### src/rtl/tx_ds_pkg.sv
// Shared lchar codes and shifter state encoding for the D/S link transmitter.
// Defining TX_DS_NULL_FILL_EN adds the NULL_ESC/NULL_FCT fill states.
package tx_ds_pkg;

  localparam logic [1:0] LCH_FCT = 2'd0;
  localparam logic [1:0] LCH_EOP = 2'd1;
  localparam logic [1:0] LCH_EEP = 2'd2;
  localparam logic [1:0] LCH_ESC = 2'd3;

`ifdef TX_DS_NULL_FILL_EN
  typedef enum logic [2:0] {
    IDLE,
    PARITY,
    FLAG,
    PAYLOAD,
    NULL_ESC,
    NULL_FCT
  } tx_state_e;
`else
  typedef enum logic [1:0] {
    IDLE,
    PARITY,
    FLAG,
    PAYLOAD
  } tx_state_e;
`endif

endpackage

### src/rtl/tx_ds_bitclk.sv
// Bit-period divider: counts 0..rate and pulses bit_tick on the last count.
// The rate is captured on load so a running character keeps its timing.
module tx_ds_bitclk
  import tx_ds_pkg::*;
#(
  parameter int DIV_W = 8
) (
  input  logic             clk,
  input  logic             rst_n,
  input  logic             load,
  input  logic [DIV_W-1:0] rate,
  output logic             bit_tick
);

  logic [DIV_W-1:0] cnt_q, cnt_d;
  logic [DIV_W-1:0] rate_q, rate_d;

  assign bit_tick = (cnt_q == rate_q);

  always_comb begin
    rate_d = rate_q;
    cnt_d  = cnt_q + 1'b1;
    if (load) begin
      rate_d = rate;
      cnt_d  = '0;
    end else if (bit_tick) begin
      cnt_d = '0;
    end
  end

  always_ff @(posedge clk) begin
    if (!rst_n) begin
      cnt_q  <= '0;
      rate_q <= '0;
    end else begin
      cnt_q  <= cnt_d;
      rate_q <= rate_d;
    end
  end

endmodule

### src/rtl/tx_ds_link.sv
// Double-buffered D/S character transmitter: frames P,F,payload LSB-first with odd parity.
// Optional macro TX_DS_NULL_FILL_EN: idle time is filled with NULL (ESC then FCT).
module tx_ds_link
  import tx_ds_pkg::*;
#(
  parameter int DATA_BITS  = 8,
  parameter int LCHAR_BITS = 2,
  parameter int DIV_W      = 8
) (
  input  logic                 TxClk,
  input  logic                 TxReset_n,
  input  logic                 valid_i,
  input  logic                 lchar_i,
  input  logic [DATA_BITS-1:0] dat_i,
  input  logic [DIV_W-1:0]     rate_i,
  output logic                 ready_o,
  output logic                 D_o,
  output logic                 S_o,
  output logic                 busy_o
);

  localparam int FRAME_W = DATA_BITS + 2;
  localparam int CNT_W   = $clog2(FRAME_W + 1);
  localparam logic [CNT_W-1:0]     LEFT_N   = CNT_W'(DATA_BITS + 1);
  localparam logic [CNT_W-1:0]     LEFT_L   = CNT_W'(LCHAR_BITS + 1);
  localparam logic [DATA_BITS-1:0] LCH_MASK = DATA_BITS'((64'd1 << LCHAR_BITS) - 64'd1);

  tx_state_e            state_q, state_d;
  logic                 hold_full_q, hold_full_d;
  logic                 hold_lchar_q, hold_lchar_d;
  logic [DATA_BITS-1:0] hold_dat_q, hold_dat_d;
  logic [FRAME_W-1:0]   frame_q, frame_d;
  logic [CNT_W-1:0]     left_q, left_d;
  logic                 d_q, d_d;
  logic                 s_q, s_d;
  logic                 par_q, par_d;
  logic                 rst_done_q, rst_done_d;

  logic                 accept;
  logic                 load_hold, load_esc, load_fct, load_any;
  logic                 shift;
  logic                 bit_tick;
  logic                 src_lchar;
  logic [DATA_BITS-1:0] src_payload;
  logic                 new_bit, drive;

  assign ready_o  = TxReset_n & rst_done_q & ~hold_full_q;
  assign accept   = valid_i & ready_o;
  assign load_any = load_hold | load_esc | load_fct;
  assign busy_o   = (state_q != IDLE);
  assign D_o      = d_q;
  assign S_o      = s_q;

  tx_ds_bitclk #(
    .DIV_W(DIV_W)
  ) u_bitclk (
    .clk     (TxClk),
    .rst_n   (TxReset_n),
    .load    (load_any),
    .rate    (rate_i),
    .bit_tick(bit_tick)
  );

  always_ff @(posedge TxClk) begin
    if (!TxReset_n) begin
      state_q      <= IDLE;
      hold_full_q  <= 1'b0;
      hold_lchar_q <= 1'b0;
      hold_dat_q   <= '0;
      frame_q      <= '0;
      left_q       <= '0;
      d_q          <= 1'b0;
      s_q          <= 1'b0;
      par_q        <= 1'b0;
      rst_done_q   <= 1'b0;
    end else begin
      state_q      <= state_d;
      hold_full_q  <= hold_full_d;
      hold_lchar_q <= hold_lchar_d;
      hold_dat_q   <= hold_dat_d;
      frame_q      <= frame_d;
      left_q       <= left_d;
      d_q          <= d_d;
      s_q          <= s_d;
      par_q        <= par_d;
      rst_done_q   <= rst_done_d;
    end
  end

  // A finished frame chains straight into the holding register so there is no gap bit.
  always_comb begin
    state_d   = state_q;
    load_hold = 1'b0;
    load_esc  = 1'b0;
    load_fct  = 1'b0;
    shift     = 1'b0;
    case (state_q)
      IDLE: begin
        if (hold_full_q) begin
          load_hold = 1'b1;
          state_d   = PARITY;
        end
`ifdef TX_DS_NULL_FILL_EN
        else if (rst_done_q) begin
          load_esc = 1'b1;
          state_d  = NULL_ESC;
        end
`endif
      end
      default: begin
        if (bit_tick) begin
          if (left_q != '0) begin
            shift = 1'b1;
            if (state_q == PARITY) begin
              state_d = FLAG;
            end else if (state_q == FLAG) begin
              state_d = PAYLOAD;
            end
          end else begin
`ifdef TX_DS_NULL_FILL_EN
            if (state_q == NULL_ESC) begin
              load_fct = 1'b1;
              state_d  = NULL_FCT;
            end else if (hold_full_q) begin
              load_hold = 1'b1;
              state_d   = PARITY;
            end else begin
              load_esc = 1'b1;
              state_d  = NULL_ESC;
            end
`else
            if (hold_full_q) begin
              load_hold = 1'b1;
              state_d   = PARITY;
            end else begin
              state_d = IDLE;
            end
`endif
          end
        end
      end
    endcase
  end

  always_comb begin
    hold_full_d  = hold_full_q;
    hold_lchar_d = hold_lchar_q;
    hold_dat_d   = hold_dat_q;
    rst_done_d   = 1'b1;
    if (load_hold) begin
      hold_full_d = 1'b0;
    end
    if (accept) begin
      hold_full_d  = 1'b1;
      hold_lchar_d = lchar_i;
      hold_dat_d   = lchar_i ? (dat_i & LCH_MASK) : dat_i;
    end

    src_lchar   = hold_lchar_q;
    src_payload = hold_dat_q;
    if (load_esc) begin
      src_lchar   = 1'b1;
      src_payload = DATA_BITS'(LCH_ESC);
    end
    if (load_fct) begin
      src_lchar   = 1'b1;
      src_payload = DATA_BITS'(LCH_FCT);
    end

    frame_d = frame_q;
    left_d  = left_q;
    par_d   = par_q;
    d_d     = d_q;
    s_d     = s_q;
    new_bit = d_q;
    drive   = 1'b0;
    // On load the parity bit goes straight to the line; F and payload wait in frame_q.
    if (load_any) begin
      frame_d = {1'b0, src_payload, src_lchar};
      left_d  = src_lchar ? LEFT_L : LEFT_N;
      par_d   = ^src_payload;
      new_bit = ~(par_q ^ src_lchar);
      drive   = 1'b1;
    end else if (shift) begin
      frame_d = frame_q >> 1;
      left_d  = left_q - 1'b1;
      new_bit = frame_q[0];
      drive   = 1'b1;
    end
    if (drive) begin
      d_d = new_bit;
      s_d = (new_bit == d_q) ? ~s_q : s_q;
    end
  end

endmodule

### config.mk
export PLATFORM = ihp-sg13g2
export DESIGN_NAME = tx_ds_link
export DESIGN_NICKNAME = d
export VERILOG_FILES = /design/src/rtl/tx_ds_pkg.sv /design/src/rtl/tx_ds_bitclk.sv /design/src/rtl/tx_ds_link.sv
export SDC_FILE = /design/constraint.sdc
export NUM_CORES = 1
export LEC_CHECK = 0
export BUFFER_PORTS_ARGS = -buffer_cell sg13g2_buf_4
export CORE_ASPECT_RATIO = 0.9
export CORE_MARGIN = 18
export CORE_UTILIZATION = 40
export DETAILED_ROUTE_END_ITERATION = 10
export GPL_TIMING_DRIVEN = 0
export PLACE_DENSITY = 0.67
export SETUP_SLACK_MARGIN = 0.02
export SYNTH_ARGS = -nofsm -noshare
export SYNTH_HDL_FRONTEND = slang
export SYNTH_SLANG_ARGS = --single-unit
### constraint.sdc
create_clock -name TxClk -period 2.2 [get_ports TxClk]
set_input_delay 0.44 -clock TxClk [delete_from_list [all_inputs] [get_ports TxClk]]
set_output_delay 0.44 -clock TxClk [all_outputs]
set_load 0.03 [all_outputs]
== Word-level counts from Yosys, hierarchy flattened ==
Cells that the tools add are included.
Storage, ports and cells
  register bits after elaboration: 45
  bits of input ports: 20
  word-level logic and storage cells: 65
Cells by class
  add/subtract/negate cells: 2
  eq/ne operators: 6
  muxes and demuxes: 27
  bitwise logic cells: 8
  reduce and logical (&&, ||, !) cells: 10
Operators with widths (count)
  $mux 9: 2
  $mux 1: 15
  $mux 2: 6
  $mux 4: 3
  $add 8x1->8 const B: 1
  $eq 8x8->1: 1
  $mux 8: 1
  $reduce_bool 2->1: 4
  $reduce_xor 8->1: 1
  $ne 4x1->1 const B: 1
  $not 1->1: 4
  $reduce_bool 4->1: 1
  $sub 4x1->4 const B: 1
  $and 1x1->1: 3
  $reduce_and 3->1: 1
  $reduce_or 3->1: 1
  $eq 2x1->1 const B: 1
  $eq 2x2->1 const B: 1
  $logic_not 2->1: 1
  $ne 2x2->1 const B: 1
  $reduce_and 2->1: 1
  $eq 1x1->1: 1
  $xor 1x1->1: 1

== Longest topological paths before layout ==
Gate-level depths: netlist of run 1.
  word-level depth: 8
  depth in mapped cells: 7

== Hierarchy ==
From an unflattened synthesis of run 1, not the netlist that was laid out.
Unflattened totals
  cell total of the unflattened synthesis: 229
  area total of the unflattened synthesis: 4163.9 µm²
By module, submodules not included
  tx_ds_link: instances 1, cells each 160, area each 2755.9 µm², sequential area each 1420.7 µm²
  tx_ds_bitclk: instances 1, cells each 69, area each 1408.0 µm², sequential area each 783.8 µm²

== Least setup slack after synthesis of run 1 ==
OpenSTA, ideal clock, no wires.
  path type: input to register
  start: input port TxReset_n
  end: register hold_dat_q[5]
  setup time: 0.122 ns
  arrival: 1.306 ns
  data required time: 2.078 ns
  path slack: 0.772 ns
  stages on the path: 7
  cells stage by stage: buf_2 -> and3_1 -> nand2_1 -> buf_1 -> nor3_1 -> a21oi_1 -> nor2_1
Between the ends
  cells in the longest elaborated chain, start to end: 3
Ends and longest elaborated chain
  from (decl): line tx_ds_link.sv:11  | input logic TxReset_n,
  $and 1x1->1 (2 in series): line tx_ds_link.sv:47  | assign ready_o = TxReset_n & rst_done_q & ~hold_full_q;
  net ready_o: line tx_ds_link.sv:16  | output logic ready_o,
  $and 1x1->1: line tx_ds_link.sv:48  | assign accept = valid_i & ready_o;
  to (signal assigned): line tx_ds_link.sv:80  | hold_dat_q <= hold_dat_d;
  to (decl): line tx_ds_link.sv:31  | logic [DATA_BITS-1:0] hold_dat_q, hold_dat_d;
The timed path passes the listed nets, and every way through them passes these cells.
A chain may end at the register's enable or synchronous reset.

== Worst setup path in the final report of run 1 ==
  start: register u_bitclk.cnt_q[4]
  end: register u_bitclk.rate_q[5]
Between the ends
  cells in the longest elaborated chain, start to end: 3
Ends and longest elaborated chain
  from (decl): line tx_ds_bitclk.sv:15  | logic [DIV_W-1:0] cnt_q, cnt_d;
  from (signal assigned): line tx_ds_bitclk.sv:36  | cnt_q <= cnt_d;
  $eq 8x8->1: line tx_ds_bitclk.sv:18  | assign bit_tick = (cnt_q == rate_q);
  $mux 1: line tx_ds_link.sv:111  | if (bit_tick) begin
  $mux 1: line tx_ds_link.sv:97  | case (state_q)
  to (signal assigned): line tx_ds_bitclk.sv:37  | rate_q <= rate_d;
  to (decl): line tx_ds_bitclk.sv:16  | logic [DIV_W-1:0] rate_q, rate_d;
No other way between the ends.

==> summary.txt, run 1 <==
Route
  – First drt pass iteration count: 4
  – Wire length on Metal4: 96 um
  – DR iter-0 viols: 76
  – Metal2 wire length: 3.57 mm
  – DR DRC count: 0
  – Post-DRT Antenna Nets: 0
  – Wire per inst: 20.8 um
  – Vias per std cell: approximately 5.5
  – Final WL: 7.00 mm
  – Metal3 wire length: ~3.3 mm
  – Vias: ~1800

Finish
  – Final nets: 356
  – Area Growth Syn to Fin: 20.4%
  – Number of diodes: 0
  – Share of cells above drive strength 1: 0.122
  – Most frequent cells in the layout: dfrbpq_1 (45), tiehi (45), buf_4 (34)
  – Layout Cells excl Fill: about 340
  – Layout Utilization: 0.502

Clocking
  – Clk root buf: buf_4
  – Number of post-CTS setup repair buffers: 0
  – CTS Sinks: 45
  – Clk pin slew, worst setup/hold paths: 0.05 ns
  – Clock insertion delay at the later pin of the skew report: 0.23 ns
  – Hold buffers post-CTS: 0
  – CTS Buffer Depth: 2
  – CTS tree: done
  – Htree depth: 3
  – CTS buffer count: 9
  – # resized after CTS: 0

Worst setup path
  – WS Path Type: reg -> reg
  – CP Max Fanout: 8
  – Worst reg-to-reg path cell count: 8
  – Slowest-stage cell, CP: nand4_1
  – RR Endpoint: u_bitclk.rate_q[5]$_SDFFE_PN0P_
  – Top delay family on crit path: simple AND/OR/NAND/NOR gates
  – CP arrival: 1.91 ns
  – Req. time, crit path: 2.31 ns
  – Startpoint types: register
  – Reg2reg setup slack: 0.40 ns
  – WP buf/inv: 2
  – Reg2reg start: u_bitclk.cnt_q[4]$_SDFF_PP0_
  – Slowest stage delay, CP: 0.32 ns
  – Critical Path Sink Type: register
  – CP cell instances: xnor2_1 > nand4_1 > nor3_2 > o21ai_1 > buf_4 > buf_1 > mux2_1 > and2_1

Logic synthesis
  – Synth warn: 1
  – Post-synthesis cell type count: 29
  – Synthesized area per cell: 17.2 sq um
  – Cells after synthesis: approximately 250
  – Post-Syn Area: 4270 sq um
  – Synth Register Bits: 45
  – Sequential element share of the synthesized area: 0.516

Global routing
  – First-pass GRT wire length: 11.6 mm
  – Total GRT Usage: 0.0533
  – Grt ovf: 0
  – Initial antenna violation count: 0
  – Vias in the first global route: 1979
  – Largest net degree at the start of global routing: 9

Worst hold path
  – Hold Path Stages: 2
  – HP Class: reg -> reg
  – Worst Hold Launch: frame_q[8]$_SDFFE_PN0P_
  – Worst hold endpoint: frame_q[8]$_SDFFE_PN0P_

Floorplanning
  – CORE AREA: 10300 sq um
  – # rows: 25
  – Chip width: 145 um
  – Tapcells: 0
  – Initial Util: 0.417
  – Number of I/O pins: 24
  – Overall die height: 134 um
  – Die ar.: 19400 sq um

Power and ir drop
  – Total power: 1.71 mW
  – Static Leak: 339 nW
  – PD cells: 333 nW/um^2
  – VDD IR-drop max: between 2000 and 2500 uV

Timing
  – Fin Hold WS: 0.301 ns
  – Setup TNS: 0 ns
  – RSZ-0062 raised after global routing: no
  – Slew @ Worst Pin: 0.338 ns
  – Relative slew margins: 0.865
  – Slew Limit Fails: 0
  – Hold Violations, Final: 0
  – Final period util: 0.819
  – Fin Clk Skew: between 0.003 and 0.004 ns
  – Max Freq: 555 MHz
  – Final setup viols: 0
  – Fin crit period: 1.80 ns
  – Max-fanout violation count: 0

Place
  – GP Congestion: around 0.47
  – Placed cells: ~330
  – Detailed Place HPWL: 5.57 mm
  – Buffers on Ports: 23

Run status
  – Run status: complete, no violations

Job
  – Total of max-cap violations: 0
[tightest hold or removal path: stages, from the launching register on]
cell,delay (ns)
dfrbpq_1,0.18
nand2_1,0.04
a21oi_1,0.05
[metrics by stage]
stage | instance area [sq um] | setup slack [ns]
4_1_cts | 5150 | 0.389
5_1_grt | 5150 | 0.246
3_5_place_dp | 5000 | 0.411
6_report | 5150 | 0.398
2_1_floorplan | 4590 | 0.772
3_3_place_gp | 4930 | 0.639
[routing by layer]
layer	share of wire	vias to the layer above	GRT usage
Metal1	-	1016	-
Metal2	0.51	798	0.127
Metal3	0.48	23	0.0905
Metal4	0.014	0	0
Metal5	0	-	0
[power breakdown]
part | internal (mW) | switching, mW | total [mW]
registers | 1.15 | 0.0195 | 1.17
clock network | 0.154 | 0.175 | 0.330
logic | 0.0924 | 0.122 | 0.214
total | 1.40 | 0.317 | 1.71
[registers in the layout (all words and copies together), names as in the netlist]
| name | cells |
|---|---|
| S_o | 1 |
| D_o | 1 |
| hold_full_q | 1 |
| left_q | 4 |
| frame_q | 9 |
| u_bitclk.rate_q | 8 |
| rst_done_q | 1 |
| u_bitclk.cnt_q | 8 |
| hold_dat_q | 8 |
| hold_lchar_q | 1 |
| par_q | 1 |
| state_q | 2 |
[synthesized netlist by cell type (all sizes together)]
cell    count  area share
nand2      10       0.018
or4         1      0.0034
or2         2      0.0042
nor4        2      0.0051
tiehi       1      0.0017
a22oi       3      0.0076
nor2b       1      0.0021
nand2b      2      0.0042
nand3      11       0.023
o21ai      13       0.028
nor2       32       0.054
dfrbpq     45        0.52
and2       15       0.032
and4        2      0.0068
xor2        5       0.017
a21oi      16       0.034
inv        12       0.016
nand4       3      0.0076
buf        10       0.021
a221oi      2      0.0068
xnor2      20       0.068
and3        9       0.027
mux2       13       0.055
nor3       18       0.042
[cell families (layout without fill, tap and decap cells)]
family	count (synthesis)	after routing	share of synthesized area
compound gates	34	34	0.0760
xor+xnor	25	25	0.0849
buf+inv	22	67	0.0374
flops	45	45	0.516
mux	13	13	0.0552
other cells	1	45	0.00170
simple gates	108	108	0.229
[final cells by class]
type                    count  area [sq um]
fillers                   610          5100
repair buffers             33           406
multi-input cells         180          1900
flip-flops and latches     45          2200
clock inverters             3          16.3
plain buffers              10          90.7
clock buffers               9           131
tie cells                  45           327
inverters                  12          68.9
[worst max-delay path by stage]
stage,from,end,cells past startpoint
2_1_floorplan,TxReset_n,hold_dat_q[5]$_SDFFE_PN0P_,7
3_3_place_gp,u_bitclk.cnt_q[1]$_SDFF_PP0_,u_bitclk.rate_q[6]$_SDFFE_PN0P_,7
3_5_place_dp,u_bitclk.cnt_q[1]$_SDFF_PP0_,u_bitclk.rate_q[5]$_SDFFE_PN0P_,8
4_1_cts,u_bitclk.cnt_q[1]$_SDFF_PP0_,u_bitclk.rate_q[5]$_SDFFE_PN0P_,8
5_1_grt,u_bitclk.cnt_q[1]$_SDFF_PP0_,u_bitclk.rate_q[5]$_SDFFE_PN0P_,8
6_report,u_bitclk.cnt_q[4]$_SDFF_PP0_,u_bitclk.rate_q[5]$_SDFFE_PN0P_,8
Power figures use the tool's default switching activity.
==> inputs of run 2 (changes only) <==
--- a/config.mk
+++ b/config.mk
@@ -5,6 +5,7 @@
 export SDC_FILE = /design/constraint.sdc
 export NUM_CORES = 1
 export LEC_CHECK = 0
+export ABC_AREA = 1
 export BUFFER_PORTS_ARGS = -buffer_cell sg13g2_buf_4
 export CORE_ASPECT_RATIO = 0.9
 export CORE_MARGIN = 18
==> constraint.sdc (replaced) <==
create_clock -name TxClk -period 1.8 [get_ports TxClk]
set_input_delay 0.36 -clock TxClk [delete_from_list [all_inputs] [get_ports TxClk]]
set_output_delay 0.36 -clock TxClk [all_outputs]
set_load 0.03 [all_outputs]
==> summary.txt, run 2 <==
Run status
  – Run status: complete, no violations

Worst setup path
  – Top delay family on crit path: simple AND/OR/NAND/NOR gates
  – Slowest-stage cell, CP: dfrbpq_1
  – WS Path Type: reg -> reg
  – Most used cell, CP: nor2_2
  – Critical Path Sink Type: register
  – CP cell instances: nor2_2 > nand2_1 > nor2_2 > nor2_2 > nor2_1 > nand2_2 > buf_8 > buf_2 > nand2_2 > buf_8 > buf_2 > nor2_1 > o21ai_1 > o21ai_1
  – CP arrival: 1.67 ns (-0.24 ns)
  – Req. time, crit path: 1.90 ns (-0.41 ns)
  – WP buf/inv: 4 (+2)
  – Slowest stage delay, CP: 0.23 ns (-0.09 ns)
  – Startpoint types: register
  – CP Max Fanout: 8 (unchanged)

Clocking
  – Number of post-CTS setup repair buffers: 0 (unchanged)
  – Hold buffers post-CTS: 0 (unchanged)
  – Htree depth: 3 (unchanged)
  – CTS buffer count: 9 (unchanged)
  – CTS Sinks: 45 (unchanged)
  – CTS tree: done
  – CTS Buffer Depth: 2 (unchanged)
  – Clk pin slew, worst setup/hold paths: 0.05 ns (about the same)
  – Clock insertion delay at the later pin of the skew report: 0.23 ns (about the same)
  – Clk root buf: buf_4

Logic synthesis
  – Post-synthesis cell type count: 27 (-6.9%)
  – Leading area contributor after synthesis: dfrbpq_1
  – Cells after synthesis: 257 (+3.6%)
  – Synthesized area per cell: 16.0 sq um (-7.4%)
  – Top_reg_cell synth: dfrbpq_1
  – Sequential element share of the synthesized area: 0.538 (+0.0219)
  – Synth top cells by count: dfrbpq_1 (45), inv_1 (36), o21ai_1 (33), nor2_1 (31), a21oi_1 (17)
  – Yosys top cell area share: 0.538 (+0.0219)
  – Synth warn: 1 (unchanged)
  – Synth Register Bits: 45 (unchanged)
  – Post-Syn Area: 4100 sq um (-4.1%)
  – Dominant cell by count in the synthesized netlist: dfrbpq_1
  – Synth area leaders: dfrbpq_1 (54%), o21ai_1 (7.3%), nor2_1 (5.5%)

Finish
  – Most flop-heavy register: frame_q
  – Max FFs per register: 9 (unchanged)
  – Layout Utilization: 0.496 (-0.00638)
  – Share of cells above drive strength 1: 0.162 (+0.0407)
  – Final instance area: 4970 sq um (-3.5%)
  – Most frequent cells in the layout: dfrbpq_1 (45), tiehi (45), inv_1 (39)
  – Final nets: 364 (+2.2%)
  – Number of diodes: 0 (unchanged)
  – Area Growth Syn to Fin: 21.2%

Route
  – Final WL: 6.53 mm (-6.7%)
  – DR iter-0 viols: 60 (-21%)
  – Vias: 1771 (-3.6%)
  – DR DRC count: 0 (unchanged)
  – First drt pass iteration count: 5 (+1)
  – Vias per std cell: 5.13 (-5.8%)
  – Post-DRT Antenna Nets: 0 (unchanged)
  – Metal3 wire length: 2.87 mm (-14%)
  – Metal2 wire length: 3.55 mm (-0.59%)
  – Wire per inst: 18.9 um (-8.9%)
  – Wire length on Metal4: 113 um (+18%)

Place
  – Placed instance area: 4820 sq um (-3.6%)
  – Detailed Place HPWL: 5.15 mm (-7.5%)
  – Buffers on Ports: 23 (unchanged)
  – GP Congestion: 0.463 (-1.1%)

Floorplanning
  – # rows: 25 (unchanged)
  – Initial Util: 0.409 (-0.00794)
  – Number of I/O pins: 24 (unchanged)
  – Die ar.: 18800 sq um (-3.0%)
  – Overall die height: 132 um (-1.5%)
  – Chip width: 143 um (-1.5%)
  – Tapcells: 0 (unchanged)
  – CORE AREA: 10000 sq um (-2.2%)

Timing
  – Max-fanout violation count: 0 (unchanged)
  – Fin Hold WS: 0.242 ns (-0.0588 ns)
  – RSZ-0062 raised after global routing: no
  – Hold Violations, Final: 0 (unchanged)
  – Relative slew margins: 0.881 (+0.0158)
  – Setup TNS: 0 ns (unchanged)
  – Fin crit period: 1.57 ns (-0.233 ns)
  – Max Freq: 637 MHz (+15%)
  – Fin Clk Skew: 0.00475 ns (+0.00149 ns)
  – Slew @ Worst Pin: 0.298 ns (-0.0396 ns)
  – Slew Limit Fails: 0 (unchanged)
  – Final setup viols: 0 (unchanged)
  – Final period util: 0.872 (+0.0524)

Job
  – Total of max-cap violations: 0 (unchanged)

Power and ir drop
  – VDD IR-drop max: 5310 uV (+150%)
  – P_int: 1.88 mW (+34%)
  – Logic gate share of total power: 0.197 (+0.072)
  – P_sw: 0.543 mW (+71%)
  – Switching share of power: 0.224 (+0.0395)
  – PD cells: 487 nW/um^2 (+46%)
  – Total power: 2.42 mW (+41%)
  – Sequential power share: 0.633 (-0.049)
  – Static Leak: 334 nW (-1.5%)
  – Clock share of power: 0.170 (-0.023)

Global routing
  – Initial antenna violation count: 0 (unchanged)
  – Total GRT Usage: 0.0519 (-0.00141)
  – Vias in the first global route: 1817 (-8.2%)
  – Grt ovf: 0 (unchanged)
  – First-pass GRT wire length: 10.9 mm (-5.8%)
  – Largest net degree at the start of global routing: 9 (unchanged)

Worst hold path
  – HP Class: in -> reg
==> run 2: changes by cell type after synthesis, sizes merged, moves of 4 or more <==
cell / before / now
xnor2: 20 / 14
nand2: 10 / 26
and3: 9 / 1
inv: 12 / 37
a22oi: 3 / 7
nor2: 32 / 36
nor2b: 1 / 9
nand3: 11 / 5
nor3: 18 / 8
o21ai: 13 / 33
and2: 15 / 0
mux2: 13 / 0
==> run 2: layout make-up <==
cell class	count	area, sq um
Fill cell	599	5050
Clock inverter	3	16.3
Buffer	8	99.8
Timing Repair Buffer	32	403
Inverter	37	203
Clock buffer	9	131
Multi-Input combinational cell	166	1590
Tie cell	45	327
Sequential cell	45	2200
==> run 2: per-layer routing <==
metal,part of all wire,track usage
Metal5,0,0
Metal4,0.017,0
Metal3,0.44,0.0845
Metal2,0.54,0.127
==> run 2: through the flow <==
step	setup WS [ns]	instances
5_1_grt	0.0566	345
6_report	0.231	345
4_1_cts	0.0987	345
2_1_floorplan	0.626	301
3_5_place_dp	0.122	333
3_3_place_gp	0.469	324
==> run 2: path summary, 6_finish.rpt <==
check,slack (ns),from,cells past startpoint,to
worst max-delay path,0.23,left_q[0]$_SDFFE_PN0P_,14,frame_q[4]$_SDFFE_PN0P_
worst min register to register,0.30,left_q[2]$_SDFFE_PN0P_,2,left_q[2]$_SDFFE_PN0P_
worst max register to register,0.23,left_q[0]$_SDFFE_PN0P_,14,frame_q[4]$_SDFFE_PN0P_
worst min-delay path,0.24,TxReset_n,1,rst_done_q$_DFF_P_
==> run 2: repair_timing <==
item / CTS / global route
resized for setup: 0 / 2
endpoints found under the hold margin: 0 / 0
setup endpoints to repair: 0 / 8
==> run 2: logic make-up (layout without fill, tap and decap cells) <==
group,Yosys count,after routing,share of synthesized area
other,1,45,0.00177
AO/OA/AOI/OAI,58,58,0.133
flip-flops,45,45,0.538
AND/OR/NAND/NOR,89,89,0.187
buffers and inverters,45,89,0.0739
XOR/XNOR,19,19,0.0673
==> run 2: worst reg2reg max path: stages (launching register included) <==
cell	delay, ns
dfrbpq_1	0.23
nor2_2	0.08
nand2_1	0.09
nor2_2	0.09
nor2_2	0.07
nor2_1	0.08
nand2_2	0.09
buf_8	0.09
buf_2	0.11
nand2_2	0.08
buf_8	0.10
buf_2	0.13
nor2_1	0.06
o21ai_1	0.09
o21ai_1	0.06
==> run 2: power groups by stage <==
stage          clock network (mW)  registers (mW)  logic [mW]
5_1_grt                     0.465            1.54       0.536
3_5_place_dp                    0            1.55       0.475
6_report                    0.410            1.53       0.478
2_1_floorplan                   0            1.55       0.333
3_3_place_gp                    0            1.55       0.460
4_1_cts                     0.426            1.53       0.479
